This run uses the IHP SG13G2 PDK with a modified .lib file. The gates' delay, capacitance and power values were changed, so the results differ from those of the original IHP SG13G2. The other PDK files (.lef, .gds, wire RC) are unchanged.

===== src/rtl/servo_pwm_multi.sv =====
// -----------------------------------------------------------------------------
// servo_pwm_multi
//
// Multi-channel servo PWM generator. All channels share one free-running frame
// counter; each channel drives a pulse whose high time follows a per-channel
// target. Targets are clamped into [DUTY_MIN, DUTY_MAX] on write. The live
// duty ("cur") moves toward the target by at most STEP_MAX clocks per frame
// (STEP_MAX = 0 jumps straight to the target). Duty and enable changes are
// applied only on the last cycle of a frame, so a pulse is never cut short or
// stretched mid-frame.
//
// Parameters
//   CLK_FREQ_HZ  input clock frequency
//   PWM_FREQ_HZ  frame rate; PERIOD = CLK_FREQ_HZ / PWM_FREQ_HZ clocks
//   NUM_CH       channel count (1..16)
//   CNT_W        width of the frame counter and of all duty values
//   DUTY_MIN     lowest allowed high time, in clocks
//   DUTY_MAX     highest allowed high time, in clocks
//   STEP_MAX     largest duty change per frame, in clocks (0 = unlimited)
//
// Ports
//   clk           clock, sole domain
//   reset         synchronous, active-high reset
//   wr_en         one-cycle target write strobe
//   wr_ch         channel index for the write (indices >= NUM_CH are dropped)
//   wr_duty       requested high time in clocks (clamped on capture)
//   ch_enable     per-channel output enable level, sampled at frame end
//   pwm_sig       registered PWM outputs
//   period_start  registered one-cycle pulse in the first cycle of each frame
//   settled       per channel: live duty equals the target
//
// Write interface: wr_en is a plain strobe with no ready/backpressure. Every
// cycle with wr_en high and wr_ch < NUM_CH captures wr_duty into that
// channel's target; the last write before a frame end is the one applied.
// Reset has priority over a simultaneous write.
// -----------------------------------------------------------------------------
module servo_pwm_multi #(
    parameter int CLK_FREQ_HZ = 27_000_000,
    parameter int PWM_FREQ_HZ = 50,
    parameter int NUM_CH      = 4,
    parameter int CNT_W       = 32,
    parameter int DUTY_MIN    = 27000,
    parameter int DUTY_MAX    = 54000,
    parameter int STEP_MAX    = 0,
    localparam int CH_W       = (NUM_CH > 1) ? $clog2(NUM_CH) : 1
) (
    input  logic              clk,
    input  logic              reset,
    input  logic              wr_en,
    input  logic [CH_W-1:0]   wr_ch,
    input  logic [CNT_W-1:0]  wr_duty,
    input  logic [NUM_CH-1:0] ch_enable,
    output logic [NUM_CH-1:0] pwm_sig,
    output logic              period_start,
    output logic [NUM_CH-1:0] settled
);

    localparam int PERIOD   = CLK_FREQ_HZ / PWM_FREQ_HZ;
    localparam int DUTY_MID = (DUTY_MIN + DUTY_MAX) / 2;

    localparam logic [CNT_W-1:0] LAST_CNT = CNT_W'(PERIOD - 1);
    localparam logic [CNT_W-1:0] MIN_V    = CNT_W'(DUTY_MIN);
    localparam logic [CNT_W-1:0] MAX_V    = CNT_W'(DUTY_MAX);
    localparam logic [CNT_W-1:0] MID_V    = CNT_W'(DUTY_MID);
    localparam logic [CNT_W-1:0] STEP_V   = CNT_W'(STEP_MAX);

    // -------------------------------------------------------------------------
    // Elaboration-time parameter legality
    // -------------------------------------------------------------------------
    if (NUM_CH < 1 || NUM_CH > 16) begin : g_bad_num_ch
        $error("servo_pwm_multi: NUM_CH must be in 1..16");
    end
    if (PWM_FREQ_HZ < 1 || PERIOD < 1) begin : g_bad_period
        $error("servo_pwm_multi: PERIOD must be at least 1 clock");
    end
    if (DUTY_MIN < 0 || DUTY_MIN > DUTY_MAX || DUTY_MAX >= PERIOD) begin : g_bad_duty
        $error("servo_pwm_multi: need 0 <= DUTY_MIN <= DUTY_MAX < PERIOD");
    end
    if (STEP_MAX < 0) begin : g_bad_step
        $error("servo_pwm_multi: STEP_MAX must be non-negative");
    end
    // An int PERIOD is always below 2^31, so only narrower counters need a check.
    if (CNT_W < 31) begin : g_cnt_w_check
        if (PERIOD >= (1 << CNT_W)) begin : g_bad_cnt_w
            $error("servo_pwm_multi: PERIOD does not fit in CNT_W bits");
        end
    end

    // -------------------------------------------------------------------------
    // State
    // -------------------------------------------------------------------------
    logic [CNT_W-1:0]  cnt;
    logic [CNT_W-1:0]  target [NUM_CH];
    logic [CNT_W-1:0]  cur    [NUM_CH];
    logic [NUM_CH-1:0] en_latch;

    logic boundary;
    logic wr_valid;

    assign boundary = (cnt == LAST_CNT);

    // One extra bit so NUM_CH itself (e.g. 16) is representable in the compare.
    assign wr_valid = wr_en && ({1'b0, wr_ch} < (CH_W + 1)'(NUM_CH));

    // -------------------------------------------------------------------------
    // Helpers
    // -------------------------------------------------------------------------
    function automatic logic [CNT_W-1:0] clamp_duty(input logic [CNT_W-1:0] d);
        logic [CNT_W-1:0] r;
        r = d;
        if (d < MIN_V) begin
            r = MIN_V;
        end else if (d > MAX_V) begin
            r = MAX_V;
        end
        return r;
    endfunction

    // Move c toward t by at most STEP_V. The larger operand is always the
    // minuend, so the difference never wraps.
    function automatic logic [CNT_W-1:0] slew_toward(input logic [CNT_W-1:0] c,
                                                     input logic [CNT_W-1:0] t);
        logic [CNT_W-1:0] r;
        r = t;
        if (STEP_MAX != 0) begin
            if (t >= c) begin
                if ((t - c) > STEP_V) begin
                    r = c + STEP_V;
                end
            end else begin
                if ((c - t) > STEP_V) begin
                    r = c - STEP_V;
                end
            end
        end
        return r;
    endfunction

    // -------------------------------------------------------------------------
    // Frame counter, duty/enable update at frame end, registered outputs
    // -------------------------------------------------------------------------
    always_ff @(posedge clk) begin
        if (reset) begin
            cnt          <= '0;
            period_start <= 1'b0;
            pwm_sig      <= '0;
            en_latch     <= '0;
            for (int i = 0; i < NUM_CH; i++) begin
                target[i] <= MID_V;
                cur[i]    <= MID_V;
            end
        end else begin
            cnt <= boundary ? '0 : cnt + CNT_W'(1);

            // Registered from cnt==0, so it lines up with the first pwm_sig
            // cycle of the frame (pwm_sig also lags cnt by one cycle).
            period_start <= (cnt == '0);

            for (int i = 0; i < NUM_CH; i++) begin
                pwm_sig[i] <= en_latch[i] && (cnt < cur[i]);
            end

            // cur/en_latch change only here, so the compare above always sees
            // a value that is stable for the whole frame. A write landing in
            // this same cycle updates target after cur has sampled the old one.
            if (boundary) begin
                en_latch <= ch_enable;
                for (int i = 0; i < NUM_CH; i++) begin
                    cur[i] <= slew_toward(cur[i], target[i]);
                end
            end

            for (int i = 0; i < NUM_CH; i++) begin
                if (wr_valid && (wr_ch == CH_W'(i))) begin
                    target[i] <= clamp_duty(wr_duty);
                end
            end
        end
    end

    // -------------------------------------------------------------------------
    // Settled flags
    // -------------------------------------------------------------------------
    always_comb begin
        settled = '0;
        for (int i = 0; i < NUM_CH; i++) begin
            settled[i] = (cur[i] == target[i]);
        end
    end

endmodule


===== config.mk =====
export PLATFORM = ihp-sg13g2
export DESIGN_NAME = servo_pwm_multi
export DESIGN_NICKNAME = d
export VERILOG_FILES = /design/src/rtl/servo_pwm_multi.sv
export SDC_FILE = /design/constraint.sdc
export NUM_CORES = 1
export LEC_CHECK = 0
export ABC_AREA = 1
export BUFFER_PORTS_ARGS = -buffer_cell sg13g2_buf_4
export CAP_MARGIN = 15
export CORE_ASPECT_RATIO = 1.4
export CORE_MARGIN = 22
export CORE_UTILIZATION = 40
export DETAILED_ROUTE_END_ITERATION = 12
export LIB_FILES = /design/modified/sg13g2_stdcell_typ_1p20V_25C.lib
export PLACE_DENSITY = 0.72
export SLEW_MARGIN = 20
export SYNTH_ARGS = -nofsm -noshare
export SYNTH_HDL_FRONTEND = slang
export SYNTH_SLANG_ARGS = --single-unit

===== constraint.sdc =====
create_clock -name clk -period 4.7 [get_ports clk]
set_input_delay 0.705 -clock clk [delete_from_list [all_inputs] [get_ports clk]]
set_output_delay 0.705 -clock clk [all_outputs]
set_load 0.02 [all_outputs]

===== ihp-sg13g2_excerpts/config.mk =====
# From ihp-sg13g2/config.mk (excerpt)
# A value set with ?= is a default, which the design's own settings replace.
export DONT_USE_CELLS += \
sg13g2_lgcp_1 \
sg13g2_sighold \
sg13g2_slgcp_1 \
sg13g2_dfrbp_2
export CORE_MARGIN ?= 17.5
export PLACE_DENSITY ?= 0.65
export MIN_ROUTING_LAYER    ?= Metal2
export MAX_ROUTING_LAYER    ?= Metal5

===== ihp-sg13g2_excerpts/tech.lef =====
# From ihp-sg13g2/lef/sg13g2_tech.lef (excerpt)
LAYER Metal2
  TYPE ROUTING ;
  DIRECTION VERTICAL ;
  PITCH 0.48 ;
  WIDTH 0.20 ;
END Metal2
LAYER Metal3
  TYPE ROUTING ;
  DIRECTION HORIZONTAL ;
  PITCH 0.42 ;
  WIDTH 0.20 ;
END Metal3
LAYER Metal4
  TYPE ROUTING ;
  DIRECTION VERTICAL ;
  PITCH 0.48 ;
  WIDTH 0.20 ;
END Metal4
LAYER Metal5
  TYPE ROUTING ;
  DIRECTION HORIZONTAL ;
  PITCH 0.42 ;
  WIDTH 0.20 ;
END Metal5
# From ihp-sg13g2/lef/sg13g2_stdcell.lef (excerpt)
SITE CoreSite
  CLASS CORE ;
  SIZE 0.48 BY 3.78 ;
END CoreSite

===== ihp-sg13g2_excerpts/setRC.tcl =====
# From ihp-sg13g2/setRC.tcl (excerpt)
# Resistance in kohm and capacitance in pF, per um of wire. Final timing uses extracted values instead.
set_layer_rc -layer Metal2 -resistance 2.53519E-03 -capacitance 1.69121E-04
set_layer_rc -layer Metal3 -resistance 1.54329E-03 -capacitance 1.82832E-04
set_layer_rc -layer Metal4 -resistance 6.31424E-04 -capacitance 1.66454E-04
set_layer_rc -layer Metal5 -resistance 6.84051E-04 -capacitance 8.57431E-05
set_wire_rc -signal -resistance 2.07259E-03 -capacitance 1.73072E-04
set_wire_rc -clock -resistance 2.48603E-03 -capacitance 1.44812E-04

===== ihp-sg13g2_excerpts/modified/cells.lib =====
/* Modified .lib (not the original IHP SG13G2 values) */
/* Excerpt of the modified library that the flow read. It holds, for a selection of cell families,
   the type with the most instances after synthesis of run 1. Some cells of the worst setup path
   after synthesis of run 1 are included. Some of that path's arcs have their delay table, with only
   the index points near the path's slews and loads. Of an arc's conditions, only those that set its
   delay on the path are kept. The other tables are samples, cut to their first index points.
   Everything else is left out. */
/* /design/modified/sg13g2_stdcell_typ_1p20V_25C.lib (modified) */
library (sg13g2_stdcell_typ_1p20V_25C) {
  delay_model : table_lookup;
  capacitive_load_unit (1,pf);
  leakage_power_unit : "1pW";
  time_unit : "1ns";
  voltage_unit : "1V";
  nom_voltage : 1.2;
  power_lut_template (POWER_7x7ds1) {
    variable_1 : input_transition_time;
    variable_2 : total_output_net_capacitance;
  }
  lu_table_template (TIMING_DELAY_7x7ds1) {
    variable_1 : input_net_transition;
    variable_2 : total_output_net_capacitance;
  }
  power_lut_template (passive_POWER_7x1ds1) {
    variable_1 : input_transition_time;
  }
  cell (sg13g2_a22oi_1) {
    area : 10.8486;
    cell_leakage_power : 180.525;
    pin (Y) {
      direction : "output";
      function : "!((A1*A2)+(B1*B2))";
      timing () {
        related_pin : "B2";
        timing_sense : negative_unate;
        timing_type : combinational;
        when : "(A1 * !A2)";
        cell_rise (TIMING_DELAY_7x7ds1) {
          index_1 ("0.0186, 0.0966, 0.174");
          index_2 ("0.001, 0.0234, 0.039");
          values ( \
            "0.0581634, 0.215737, 0.322892", \
            "0.0912948, 0.257817, 0.365387", \
            "0.112336, 0.297939, 0.406588" \
          );
        }
      }
      internal_power () {
        related_pin : "B2";
        rise_power (POWER_7x7ds1) {
          index_1 ("0.0186, 0.0966, 0.174");
          index_2 ("0.001, 0.0234, 0.039");
          values ( \
            "0.00422545, 0.00462445, 0.00460519", \
            "0.00379305, 0.00425523, 0.00435389", \
            "0.00387863, 0.00422354, 0.0042096" \
          );
        }
      }
    }
    pin (A1) {
      direction : "input";
      capacitance : 0.00304154;
    }
    pin (A2) {
      direction : "input";
      capacitance : 0.00303378;
    }
    pin (B1) {
      direction : "input";
      capacitance : 0.00297711;
    }
    pin (B2) {
      direction : "input";
      capacitance : 0.00295508;
    }
  }
  cell (sg13g2_and3_1) {
    area : 12.7008;
    pin (X) {
      direction : "output";
      function : "(A*B*C)";
      timing () {
        related_pin : "A";
        timing_sense : positive_unate;
        timing_type : combinational;
        cell_fall (TIMING_DELAY_7x7ds1) {
          index_1 ("0.0966, 0.174");
          index_2 ("0.001, 0.0234, 0.039");
          values ( \
            "0.115956, 0.187327, 0.230153", \
            "0.143108, 0.21651, 0.259493" \
          );
        }
      }
    }
    pin (A) {
      direction : "input";
      capacitance : 0.00192715;
    }
    pin (B) {
      direction : "input";
      capacitance : 0.00191095;
    }
    pin (C) {
      direction : "input";
      capacitance : 0.00191708;
    }
  }
  cell (sg13g2_and4_1) {
    area : 14.5152;
    cell_leakage_power : 133.68;
    pin (X) {
      direction : "output";
      function : "(A*B*C*D)";
    }
    pin (A) {
      direction : "input";
      capacitance : 0.00180103;
    }
    pin (B) {
      direction : "input";
      capacitance : 0.0018968;
    }
    pin (C) {
      direction : "input";
      capacitance : 0.0018933;
    }
    pin (D) {
      direction : "input";
      capacitance : 0.00189935;
    }
  }
  cell (sg13g2_buf_1) {
    area : 7.2576;
    cell_leakage_power : 80.5314;
    pin (X) {
      direction : "output";
      function : "A";
      timing () {
        related_pin : "A";
        timing_sense : positive_unate;
        timing_type : combinational;
        cell_fall (TIMING_DELAY_7x7ds1) {
          index_1 ("0.0186, 0.0966, 0.174");
          index_2 ("0.001, 0.0234, 0.039");
          values ( \
            "0.0974919, 0.199598, 0.264132", \
            "0.15814, 0.262952, 0.327607", \
            "0.195029, 0.302408, 0.367266" \
          );
        }
      }
    }
    pin (A) {
      direction : "input";
      capacitance : 0.00219549;
    }
  }
  cell (sg13g2_dfrbpq_1) {
    area : 48.9888;
    cell_leakage_power : 372.677;
    pin (Q) {
      direction : "output";
      function : "IQ";
      timing () {
        related_pin : "CLK";
        timing_sense : non_unate;
        timing_type : rising_edge;
        cell_rise (TIMING_DELAY_7x7ds1) {
          index_1 ("0.0186, 0.0966");
          index_2 ("0.001, 0.0234, 0.039");
          values ( \
            "0.248536, 0.352274, 0.421146", \
            "0.308274, 0.412926, 0.481983" \
          );
        }
      }
    }
    pin (CLK) {
      direction : "input";
      capacitance : 0.00252041;
      internal_power () {
        rise_power (passive_POWER_7x1ds1) {
          index_1 ("0.0186, 0.0966");
          values ( \
            "0.0100526, 0.00970106" \
          );
        }
      }
    }
    pin (D) {
      direction : "input";
      capacitance : 0.00129185;
    }
    pin (RESET_B) {
      direction : "input";
      capacitance : 0.00462886;
    }
    ff (IQ,IQN) {
      clear : "RESET_B'";
      clocked_on : "CLK";
      next_state : "D";
    }
  }
  cell (sg13g2_inv_1) {
    area : 5.4432;
    cell_leakage_power : 66.1534;
    pin (Y) {
      direction : "output";
      function : "!(A)";
      timing () {
        related_pin : "A";
        timing_sense : negative_unate;
        timing_type : combinational;
        cell_fall (TIMING_DELAY_7x7ds1) {
          index_1 ("0.0186, 0.0966, 0.174, 0.3294");
          index_2 ("0.001, 0.0234");
          values ( \
            "0.0284338, 0.103172", \
            "0.0567484, 0.168525", \
            "0.0720817, 0.21721", \
            "0.0914744, 0.290061" \
          );
        }
      }
      internal_power () {
        related_pin : "A";
        rise_power (POWER_7x7ds1) {
          index_1 ("0.0186, 0.0966, 0.174");
          index_2 ("0.001, 0.0234, 0.039");
          values ( \
            "0.00224719, 0.00288974, 0.00288091", \
            "0.00224652, 0.00253206, 0.00264551", \
            "0.00251807, 0.00244962, 0.00251816" \
          );
        }
      }
    }
    pin (A) {
      direction : "input";
      capacitance : 0.00200722;
    }
  }
  cell (sg13g2_nand2_1) {
    area : 7.2576;
    cell_leakage_power : 61.7467;
    pin (Y) {
      direction : "output";
      function : "!(A*B)";
    }
    pin (A) {
      direction : "input";
      capacitance : 0.00242418;
    }
    pin (B) {
      direction : "input";
      capacitance : 0.00250162;
    }
  }
  cell (sg13g2_nand3_1) {
    area : 9.072;
    pin (Y) {
      direction : "output";
      function : "!(A*B*C)";
      timing () {
        related_pin : "A";
        timing_sense : negative_unate;
        timing_type : combinational;
        cell_fall (TIMING_DELAY_7x7ds1) {
          index_1 ("0.0186, 0.0966, 0.174, 0.3294");
          index_2 ("0.001, 0.0234, 0.039");
          values ( \
            "0.0799519, 0.328042, 0.497417", \
            "0.126345, 0.395087, 0.565427", \
            "0.155852, 0.459239, 0.632949", \
            "0.196826, 0.566397, 0.757346" \
          );
        }
      }
    }
    pin (A) {
      direction : "input";
      capacitance : 0.00241901;
    }
    pin (B) {
      direction : "input";
      capacitance : 0.00252797;
    }
    pin (C) {
      direction : "input";
      capacitance : 0.0025025;
    }
  }
  cell (sg13g2_nor2_1) {
    area : 7.2576;
    cell_leakage_power : 121.898;
    pin (Y) {
      direction : "output";
      function : "!(A+B)";
      timing () {
        related_pin : "B";
        timing_sense : negative_unate;
        timing_type : combinational;
        cell_rise (TIMING_DELAY_7x7ds1) {
          index_1 ("0.0186, 0.0966, 0.174, 0.3294");
          index_2 ("0.001, 0.0234");
          values ( \
            "0.0418236, 0.198103", \
            "0.0688156, 0.239762", \
            "0.0833956, 0.27901", \
            "0.103293, 0.347942" \
          );
        }
      }
    }
    pin (A) {
      direction : "input";
      capacitance : 0.00228051;
    }
    pin (B) {
      direction : "input";
      capacitance : 0.00218929;
    }
  }
  cell (sg13g2_o21ai_1) {
    area : 9.072;
    cell_leakage_power : 176.03;
    pin (Y) {
      direction : "output";
      function : "!((A1+A2)*B1)";
      timing () {
        related_pin : "A1";
        timing_sense : negative_unate;
        timing_type : combinational;
        cell_rise (TIMING_DELAY_7x7ds1) {
          index_1 ("0.0186, 0.0966, 0.174");
          index_2 ("0.001, 0.0234, 0.039");
          values ( \
            "0.0862255, 0.288479, 0.426969", \
            "0.122999, 0.330281, 0.469137", \
            "0.14691, 0.366057, 0.505421" \
          );
        }
      }
    }
    pin (A1) {
      direction : "input";
      capacitance : 0.00252866;
    }
    pin (A2) {
      direction : "input";
      capacitance : 0.00250545;
    }
    pin (B1) {
      direction : "input";
      capacitance : 0.00240722;
    }
  }
  cell (sg13g2_or4_1) {
    area : 14.5152;
    cell_leakage_power : 86.8763;
    pin (X) {
      direction : "output";
      function : "(A+B+C+D)";
      timing () {
        related_pin : "A";
        timing_sense : positive_unate;
        timing_type : combinational;
        cell_rise (TIMING_DELAY_7x7ds1) {
          index_1 ("0.0186, 0.0966");
          index_2 ("0.001, 0.0234");
          values ( \
            "0.110782, 0.224993", \
            "0.181433, 0.295394" \
          );
        }
      }
    }
    pin (A) {
      direction : "input";
      capacitance : 0.00194089;
    }
    pin (B) {
      direction : "input";
      capacitance : 0.00187286;
    }
    pin (C) {
      direction : "input";
      capacitance : 0.00184829;
    }
    pin (D) {
      direction : "input";
      capacitance : 0.00178672;
    }
  }
  cell (sg13g2_tiehi) {
    area : 7.2576;
    cell_leakage_power : 62.7114;
    pin (L_HI) {
      direction : "output";
      function : "1";
    }
  }
  cell (sg13g2_xor2_1) {
    area : 14.5152;
    cell_leakage_power : 262.44;
    pin (X) {
      direction : "output";
      function : "(A^B)";
      timing () {
        related_pin : "A";
        timing_sense : non_unate;
        timing_type : combinational;
        cell_rise (TIMING_DELAY_7x7ds1) {
          index_1 ("0.0186, 0.0966, 0.174");
          index_2 ("0.001, 0.0234");
          values ( \
            "0.101009, 0.327947", \
            "0.150224, 0.384879", \
            "0.180342, 0.432804" \
          );
        }
      }
    }
    pin (A) {
      direction : "input";
      capacitance : 0.00517074;
    }
    pin (B) {
      direction : "input";
      capacitance : 0.00462205;
    }
  }
}

(results with the modified .lib)
Use of the excerpt's cells after synthesis of run 1:

Instances and area
* inv_1: number 212, area 1154.0 µm²
* dfrbpq_1: number 169, area 8279.1 µm²
* a22oi_1: number 155, area 1681.5 µm²
* nor2_1: number 100, area 725.8 µm²
* xor2_1: number 50, area 725.8 µm²
* buf_1: number 47, area 341.1 µm²
* nand2_1: number 29, area 210.5 µm²
* o21ai_1: number 28, area 254.0 µm²
* nand3_1: number 13, area 117.9 µm²
* and4_1: number 6, area 87.1 µm²
* or4_1: number 1, area 14.5 µm²
* and3_1: number 1, area 12.7 µm²
* tiehi: number 1, area 7.3 µm²
* types not in the excerpt (19): number 201, area 2148.2 µm²
* all cells: number 1013, area 15759.5 µm²

Worst setup path after synthesis of run 1, arc by arc:

Ideal clock, no wire load.

* path type: input -> register
* arrival at the input port: 0.7050 ns

Arcs
* nor4_1: arc A -> Y, edges fall -> rise, input transition 0.0000 ns, fanout 1, load 0.0024 pF, cell delay 0.1500 ns, output arrival 0.8550 ns
* nand3_1: arc A -> Y, edges rise -> fall, input transition 0.1227 ns, fanout 1, load 0.0021 pF, cell delay 0.1505 ns, output arrival 1.0055 ns
* nor2_1: arc B -> Y, edges fall -> rise, input transition 0.1113 ns, fanout 2, load 0.0049 pF, cell delay 0.1018 ns, output arrival 1.1073 ns
* and2_1: arc A -> X, edges rise -> rise, input transition 0.0884 ns, fanout 1, load 0.0020 pF, cell delay 0.1200 ns, output arrival 1.2273 ns
* inv_1: arc A -> Y, edges rise -> fall, input transition 0.0306 ns, fanout 2, load 0.0044 pF, cell delay 0.0451 ns, output arrival 1.2724 ns
* nor2_1: arc B -> Y, edges fall -> rise, input transition 0.0322 ns, fanout 6, load 0.0160 pF, cell delay 0.1533 ns, output arrival 1.4256 ns
* nor2b_1: arc B_N -> Y, edges rise -> rise, input transition 0.1762 ns, fanout 1, load 0.0022 pF, cell delay 0.1589 ns, output arrival 1.5845 ns
* buf_1: arc A -> X, edges rise -> rise, input transition 0.0509 ns, fanout 10, load 0.0254 pF, cell delay 0.2498 ns, output arrival 1.8342 ns
* inv_1: arc A -> Y, edges rise -> fall, input transition 0.2071 ns, fanout 5, load 0.0114 pF, cell delay 0.1488 ns, output arrival 1.9831 ns
* and3_1: arc A -> X, edges fall -> fall, input transition 0.1076 ns, fanout 1, load 0.0022 pF, cell delay 0.1236 ns, output arrival 2.1066 ns
* buf_1: arc A -> X, edges fall -> fall, input transition 0.0274 ns, fanout 4, load 0.0116 pF, cell delay 0.1527 ns, output arrival 2.2593 ns
* a22oi_1: arc B2 -> Y, edges fall -> rise, input transition 0.0840 ns, fanout 1, load 0.0020 pF, cell delay 0.0936 ns, output arrival 2.3529 ns
* inv_1: arc A -> Y, edges rise -> fall, input transition 0.0822 ns, fanout 1, load 0.0013 pF, cell delay 0.0529 ns, output arrival 2.4058 ns

* arrival: 2.4058 ns
* data required time: 4.5052 ns
* path slack: 2.0994 ns

(results with the modified .lib)
==> results.md, run 1 <==
* Hold Path Sink: en_latch[3]
* Hold slack at 217.5 ps
* R2R setup slack at 870 ps
* Die Ht at 278.9 microns
* Number of tapcells at 0
* Std-Cell Rows at 61
* Initial Util at 40.81%
* H-tree Lvls at 5
* Worst EP required at 5270 ps
* Clk_skew at 21.43 ps
* Yosys warns at 1
* Worst reg2reg path endpoint: cur[2][8]
* Status: complete, but fails checks
* Final Wtd Congestion at 0.5356
* Leakage at 1385 nW
* R2R depth at 8
* IO Pins at 50
* CP Capture Type: flip-flop
* Area of the multi-input gates at 5862 sq um
* Pins over their fanout limit at 1
* Power Total at 3.512 mW
* Area Overhead vs Synth at 21.53%
* Core area at 38630 sq um
* Highest net fanout along the worst path at 8
* Filler cells at 2220
* TNS Setup at 0 ps
* Synth Register Bits at 169
* Routed WL at 34270 microns
* Final Hold Vio Count at 0
* Hold WC Path Type: in -> reg
* Clk buf depth at 3
* Timing-limited maximum frequency at 260.9 MHz
* Commonest cells after routing, fill and taps aside: inv_1, dfrbpq_1, tiehi
* Share of cells above drive strength 1 at 10.17%
* TritonCTS buffer count at 49
* Post-Syn Instances at 1013
* Die width at 211.8 microns
* Initial antenna violation count at 0
* Violated checks: max-fanout violations
* Final net count at 1312
* WL per Instance at 26.82 microns
* P per Cell Area at 183.3 nW/um^2
* RSZ-0062 raised after global routing: no
* Post-Layout Cell Count at 1278
* Clock sinks at 169
* Peak supply drop at 2.313 mV
* Post-DP HPWL at 27290 microns
* Final Cycle Share at 81.55%
* Relative slew slack at 52.37%
* Worst path arrival time at 4400 ps
* Final Instance Area at 19160 sq um
* Synth Cell Area at 15770 sq um
* Hold Path Depth at 3
* Port bufs at 49
* Syn_area_per_cell at 15.56 sq um
* Clock tree root buffer cell: buf_8
* All-Layer GR Usage at 7.884%
* Post-DRT Antenna Nets at 0
* Via count at 7759
* Antenna Cells at 0
* Cell Area, Placed at 17570 sq um
* Sequential element share of the synthesized area at 52.53%
* Fin. max-slew vios at 0
* TritonCTS clock tree: done
* Storage element area at 8279 sq um
* Max Cap Viol at 0
* Post-CTS Setup Inserts at 0
* DR iter-0 viols at 451
* # setup viols final at 0
* First-pass GRT wire length at 52570 microns
* Dpl cells at 1220
* Gr ovfl total at 0
* WS Path Type: reg -> reg
* Clock latency on the worst-skew pair at 780 ps
* Via/cell ratio at 6.071
* Clk pin slew, worst setup/hold paths at 50 ps
* Worst-Margin Slew at 1194 ps
* Crit start category: flip-flop
* Largest net degree at the start of global routing at 17
* Vias in the first global route at 7614
* Min-delay src: ch_enable[3]
* Post-CTS sizing at 0
* Synth unique cells at 32
* Drt drc at 0
* Die ar. at 59070 sq um
* Reg2reg start: cnt[24]
* Detailed Routing Iterations Pass 1 at 5
* Commonest non-fill, non-tap cell in the layout: inv_1
* Final min period at 3833 ps
* Hold Buf Count CTS at 0
==> worst max-delay path by stage <==
stage	from	endpoint	slack, ps	cells after the start
floorplan	wr_duty[21]	target[2][0]	2100	13
global placement	cnt[24]	cur[3][3]	970	8
detailed placement	cnt[24]	cur[2][0]	1000	8
CTS	cnt[24]	cur[2][8]	990	8
global route	cnt[24]	cur[2][6]	660	8
finish	cnt[24]	cur[2][8]	870	8
==> through the flow <==
step / util, % / setup WS (ps)
5_1_grt: 49.60 / 662.2
4_1_cts: 49.60 / 985.5
6_report: 49.60 / 867.0
2_1_floorplan: - / 2099
3_5_place_dp: 45.50 / 999.5
3_3_place_gp: 45.50 / 969.6
==> state kept, by name, summed over array words and instances, names as in the netlist <==
register	flops
cur	64
target	64
cnt	32
en_latch	4
pwm_sig	4
period_start	1
==> synth_stat cells <==
cell      instances  area, sq um
a21o_1            8        101.6
inv_2             2        14.52
xnor2_1           2        29.03
nand3b_1          2        25.40
and4_1            6        87.09
inv_4             2        21.77
or4_1             1        14.52
nand2_1          29        210.5
xor2_1           50        725.8
inv_1           212         1154
nor2_1          100        725.8
buf_1            47        341.1
a221oi_1          8        116.1
and2_1            2        18.14
buf_4             2        29.03
and3_1            1        12.70
o21ai_1          28        254.0
nand2b_1          6        54.43
nand2_2           8        87.09
dfrbpq_1        169         8279
nor3_1           51        462.7
buf_8             2        47.17
tiehi             1        7.258
nor3_2            4        65.32
a22oi_1         155         1682
buf_2             1        9.072
nand4_1           7        76.20
nor2b_1          28        254.0
a21oi_1          32        290.3
nand3_1          13        117.9
nor4_1           27        293.9
nor4_2            7        152.4
==> layout make-up <==
| type | count | area share [%] |
|---|---|---|
| flip-flops and latches | 169 | 43.21 |
| multi-input cells | 575 | 30.60 |
| clock buffers | 58 | 8.277 |
| tie cells | 169 | 6.402 |
| inverters | 216 | 6.212 |
| repair buffers | 91 | 5.303 |
==> critical path, stage by stage, from the launching register on <==
cell	delay (ps)
dfrbpq_1	310
inv_1	110
nand3_1	180
nor4_1	420
nand4_1	570
nor3_1	1100
buf_1	690
a22oi_1	180
inv_1	70
==> power by group <==
| group | internal [mW] | total (mW) | switching (mW) |
|---|---|---|---|
| Combinational | 0.0519 | 0.114 | 0.0621 |
| Sequential | 1.71 | 1.71 | 0.00743 |
| Clock | 1.23 | 1.68 | 0.456 |
| Total | 2.99 | 3.51 | 0.525 |
==> logic make-up (layout without fill, tap and decap cells) <==
group,count (synthesis),in the layout,synth area share [%]
AO/OA/AOI/OAI,231,231,15.51
XOR/XNOR,52,52,4.789
buffers and inverters,268,365,10.26
flip-flops,169,169,52.53
other,1,169,0.04605
AND/OR/NAND/NOR,292,292,16.87
==> metal layers <==
metal	part of all wire (%)	wire length, microns	track usage [%]	vias up
Metal5	0.11	37	0	-
Metal4	5.6	1927	0.1286	9
Metal3	40	13820	11.33	271
Metal2	54	18490	21.21	3578
Metal1	-	-	-	3901
(Power assumes the default switching activity.)
==> run 2: changes to the inputs <==
- ABC_AREA: 1 -> 0
- PLACE_DENSITY: 0.72 -> 0.74
- clock period: 4.7 -> 3.09 ns (I/O delays scaled with it)
(results with the modified .lib)
==> results.md, run 2 <==
* Synth area leaders: dfrbpq_1, o21ai_1, xnor2_1, nand2_1, a21oi_1
* WL per Instance at 25.84 microns (-3.6%)
* Final Wtd Congestion at 0.5416 (+1.1%)
* Port bufs at 49 (unchanged)
* Clock sinks at 169 (unchanged)
* Clock latency on the worst-skew pair at 780 ps (about the same)
* Worst-path cell chain: xnor2_1 -> nand4_1 -> nor4_2 -> buf_4
* Leading area contributor after synthesis: dfrbpq_1
* Synth Register Bits at 169 (unchanged)
* Largest net degree at the start of global routing at 17 (unchanged)
* Commonest cells after routing, fill and taps aside: dfrbpq_1, tiehi, o21ai_1
* TritonCTS clock tree: done
* H-tree Lvls at 5 (unchanged)
* Relative slew slack at 66.66% (+14 points)
* Main synth FF type: dfrbpq_1
* Fin. max-slew vios at 0 (unchanged)
* Die width at 218.2 microns (+3.0%)
* Peak supply drop at 22.09 mV (+860%)
* Critical-path cell with the highest stage delay: nand4_1
* Area Overhead vs Synth at 21.43% (about the same)
* Violated checks: max-fanout violations
* Initial Util at 40.41% (-0.41 points)
* Yosys warns at 1 (unchanged)
* Fin util at 49.07% (-0.54 points)
* Drt drc at 0 (unchanged)
* Area share of the largest cell type after synthesis at 48.74% (-3.8 points)
* Post-Layout Cell Count at 1351 (+5.7%)
* Initial antenna violation count at 0 (unchanged)
* Share of cells above drive strength 1 at 8.956% (-1.2 points)
* Dpl cells at 1286 (+5.4%)
* Die Ht at 287.8 microns (+3.2%)
* Worst-Margin Slew at 835.9 ps (-358.4 ps)
* Pins over their fanout limit at 1 (unchanged)
* Final min period at 2895 ps
* Via/cell ratio at 6.007 (-1.1%)
* Final Hold Vio Count at 0 (unchanged)
* Clk buf depth at 3 (unchanged)
* CP Capture Type: primary output
* IO Pins at 50 (unchanged)
* Number of tapcells at 0 (unchanged)
* Highest net fanout along the worst path at 4 (-4)
* WS Path Type: reg -> out
* Worst EP required at 2630 ps (-2640 ps)
* Antenna Cells at 0 (unchanged)
* Post-DP HPWL at 27720 microns (+1.6%)
* Leakage at 1532 nW (+11%)
* Top cells by count, synth: dfrbpq_1, o21ai_1, nand2_1
* Syn_area_per_cell at 16.19 sq um (+4.0%)
* Worst path arrival time at 2430 ps (-1970 ps)
* Synth Cell Area at 16990 sq um (+7.7%)
* P per Cell Area at 262.4 nW/um^2 (+43%)
* Final Cycle Share at 93.68%
* Most numerous cell in the Yosys netlist: dfrbpq_1
* Max Cap Viol at 0 (unchanged)
* Timing-limited maximum frequency at 345.4 MHz
* Sequential element share of the synthesized area at 48.74% (-3.8 points)
* Synth unique cells at 32 (unchanged)
* Vias in the first global route at 7865 (+3.3%)
* Via count at 8115 (+4.6%)
* First-pass GRT wire length at 53490 microns (+1.8%)
* Std-Cell Rows at 64 (+4.9%)
* WP buf/inv at 1 (-2)
* Core area at 42040 sq um (+8.8%)
* # setup viols final at 0 (unchanged)
* Clk pin slew, worst setup/hold paths at 50 ps (about the same)
* All-Layer GR Usage at 7.529% (-0.35 points)
* DR iter-0 viols at 524 (+16%)
* Clock tree root buffer cell: buf_8
* Clk_skew at 14.69 ps (-6.742 ps)
* Routed Metal2 length at 19130 microns (+3.5%)
* Hold WC Path Type: in -> reg
* R2R setup slack at 240 ps (-630 ps)
* Gr ovfl total at 0 (unchanged)
* DR WL Metal3 at 13610 microns (-1.5%)
* Die ar. at 62790 sq um (+6.3%)
* Crit start category: flip-flop
* Final net count at 1385 (+5.6%)
* Filler cells at 2405 (+8.3%)
* Routed WL at 34920 microns (+1.9%)
* TritonCTS buffer count at 49 (unchanged)
* Metal4 wire length at 2124 microns (+10%)
* Max incr delay on CP at 500 ps (-600 ps)
* Post-DRT Antenna Nets at 0 (unchanged)
* Largest regs: cur (64), target (64), cnt (32)
* Gate family responsible for the most delay along the worst path: simple AND/OR/NAND/NOR gates
* Detailed Routing Iterations Pass 1 at 5 (unchanged)
* Status: complete, but fails checks
* Post-Syn Instances at 1049 (+3.6%)
[run 2: cell count changes after synthesis, sizes merged, moves of 35 or more]
cell   change
a22oi    -145
inv      -183
nand2     +91
nor2      -42
nor3      -44
o21ai    +114
or2       +36
xnor2     +84
xor2      -35
[run 2: where the power goes]
| group | internal, mW | switching, mW |
|---|---|---|
| Clock | 1.87 | 0.683 |
| Sequential | 2.62 | 0.0196 |
| Combinational | 0.116 | 0.105 |
| Total | 4.60 | 0.807 |
[run 2: layout make-up]
cell class              count  area (sq um)  share of cell area, %
inverters                  33         179.6                 0.8709
tie cells                 169          1227                  5.947
repair buffers            150          1501                  7.275
flip-flops and latches    169          8279                  40.14
multi-input cells         772          7855                  38.08
clock buffers              58          1586                  7.688
[run 2: through the flow]
| stage | total power, mW | hold slack, ps | TNS [ps] | setup WS, ps | area (sq um) |
|---|---|---|---|---|---|
| 6_report | 5.413 | 146.3 | 0 | 195.2 | 20630 |
| 5_1_grt | 5.561 | 138.7 | -118.5 | -22.14 | 20630 |
| 4_1_cts | 5.433 | 112.8 | 0 | 23.32 | 20560 |
| 3_5_place_dp | 2.887 | 446.3 | 0 | 125.7 | 18910 |
| 3_3_place_gp | 2.884 | 447.8 | 0 | 195.2 | 18910 |
| 2_1_floorplan | 2.806 | 408.4 | 0 | 16.44 | 18210 |
[run 2: path summary, 6_finish.rpt]
path,start,endpoint,depth (start not counted)
max,cur[3][6],settled[3],4
min,wr_ch[1],target[0][7],4
max reg2reg,cnt[2],cnt[31],9
min reg2reg,en_latch[3],pwm_sig[3],2
[run 2: cells by family (layout without fill, tap and decap cells)]
| logic type | count (synthesis) | count (layout) | share of synthesized area [%] |
|---|---|---|---|
| simple gates | 418 | 418 | 22.02 |
| compound gates | 227 | 227 | 12.62 |
| flops | 169 | 169 | 48.74 |
| buf+inv | 107 | 241 | 5.170 |
| xor+xnor | 101 | 101 | 8.631 |
| mux | 26 | 26 | 2.777 |
| other cells | 1 | 169 | 0.04273 |
[run 2: repair_timing]
item                                    4_1_cts  5_1_grt
endpoints found under the setup margin        0       38
setup buffers                                 0        3
endpoints found under the hold margin         4        0
hold buffers                                  4        0
resized for setup                             0        8
[run 2: routing by layer]
metal   global-route usage, %  up-vias  share of wire, %
Metal5                      0        -              0.14
Metal4                 0.3294        4               6.1
Metal3                  10.32      293                39
Metal2                  20.81     3667                55
Metal1                      -     4151                 -
[run 2: worst min-delay path: stages]
cell and delay [ps]:
buf_4 140, nor3_1 100, nand2_1 100, o21ai_1 60
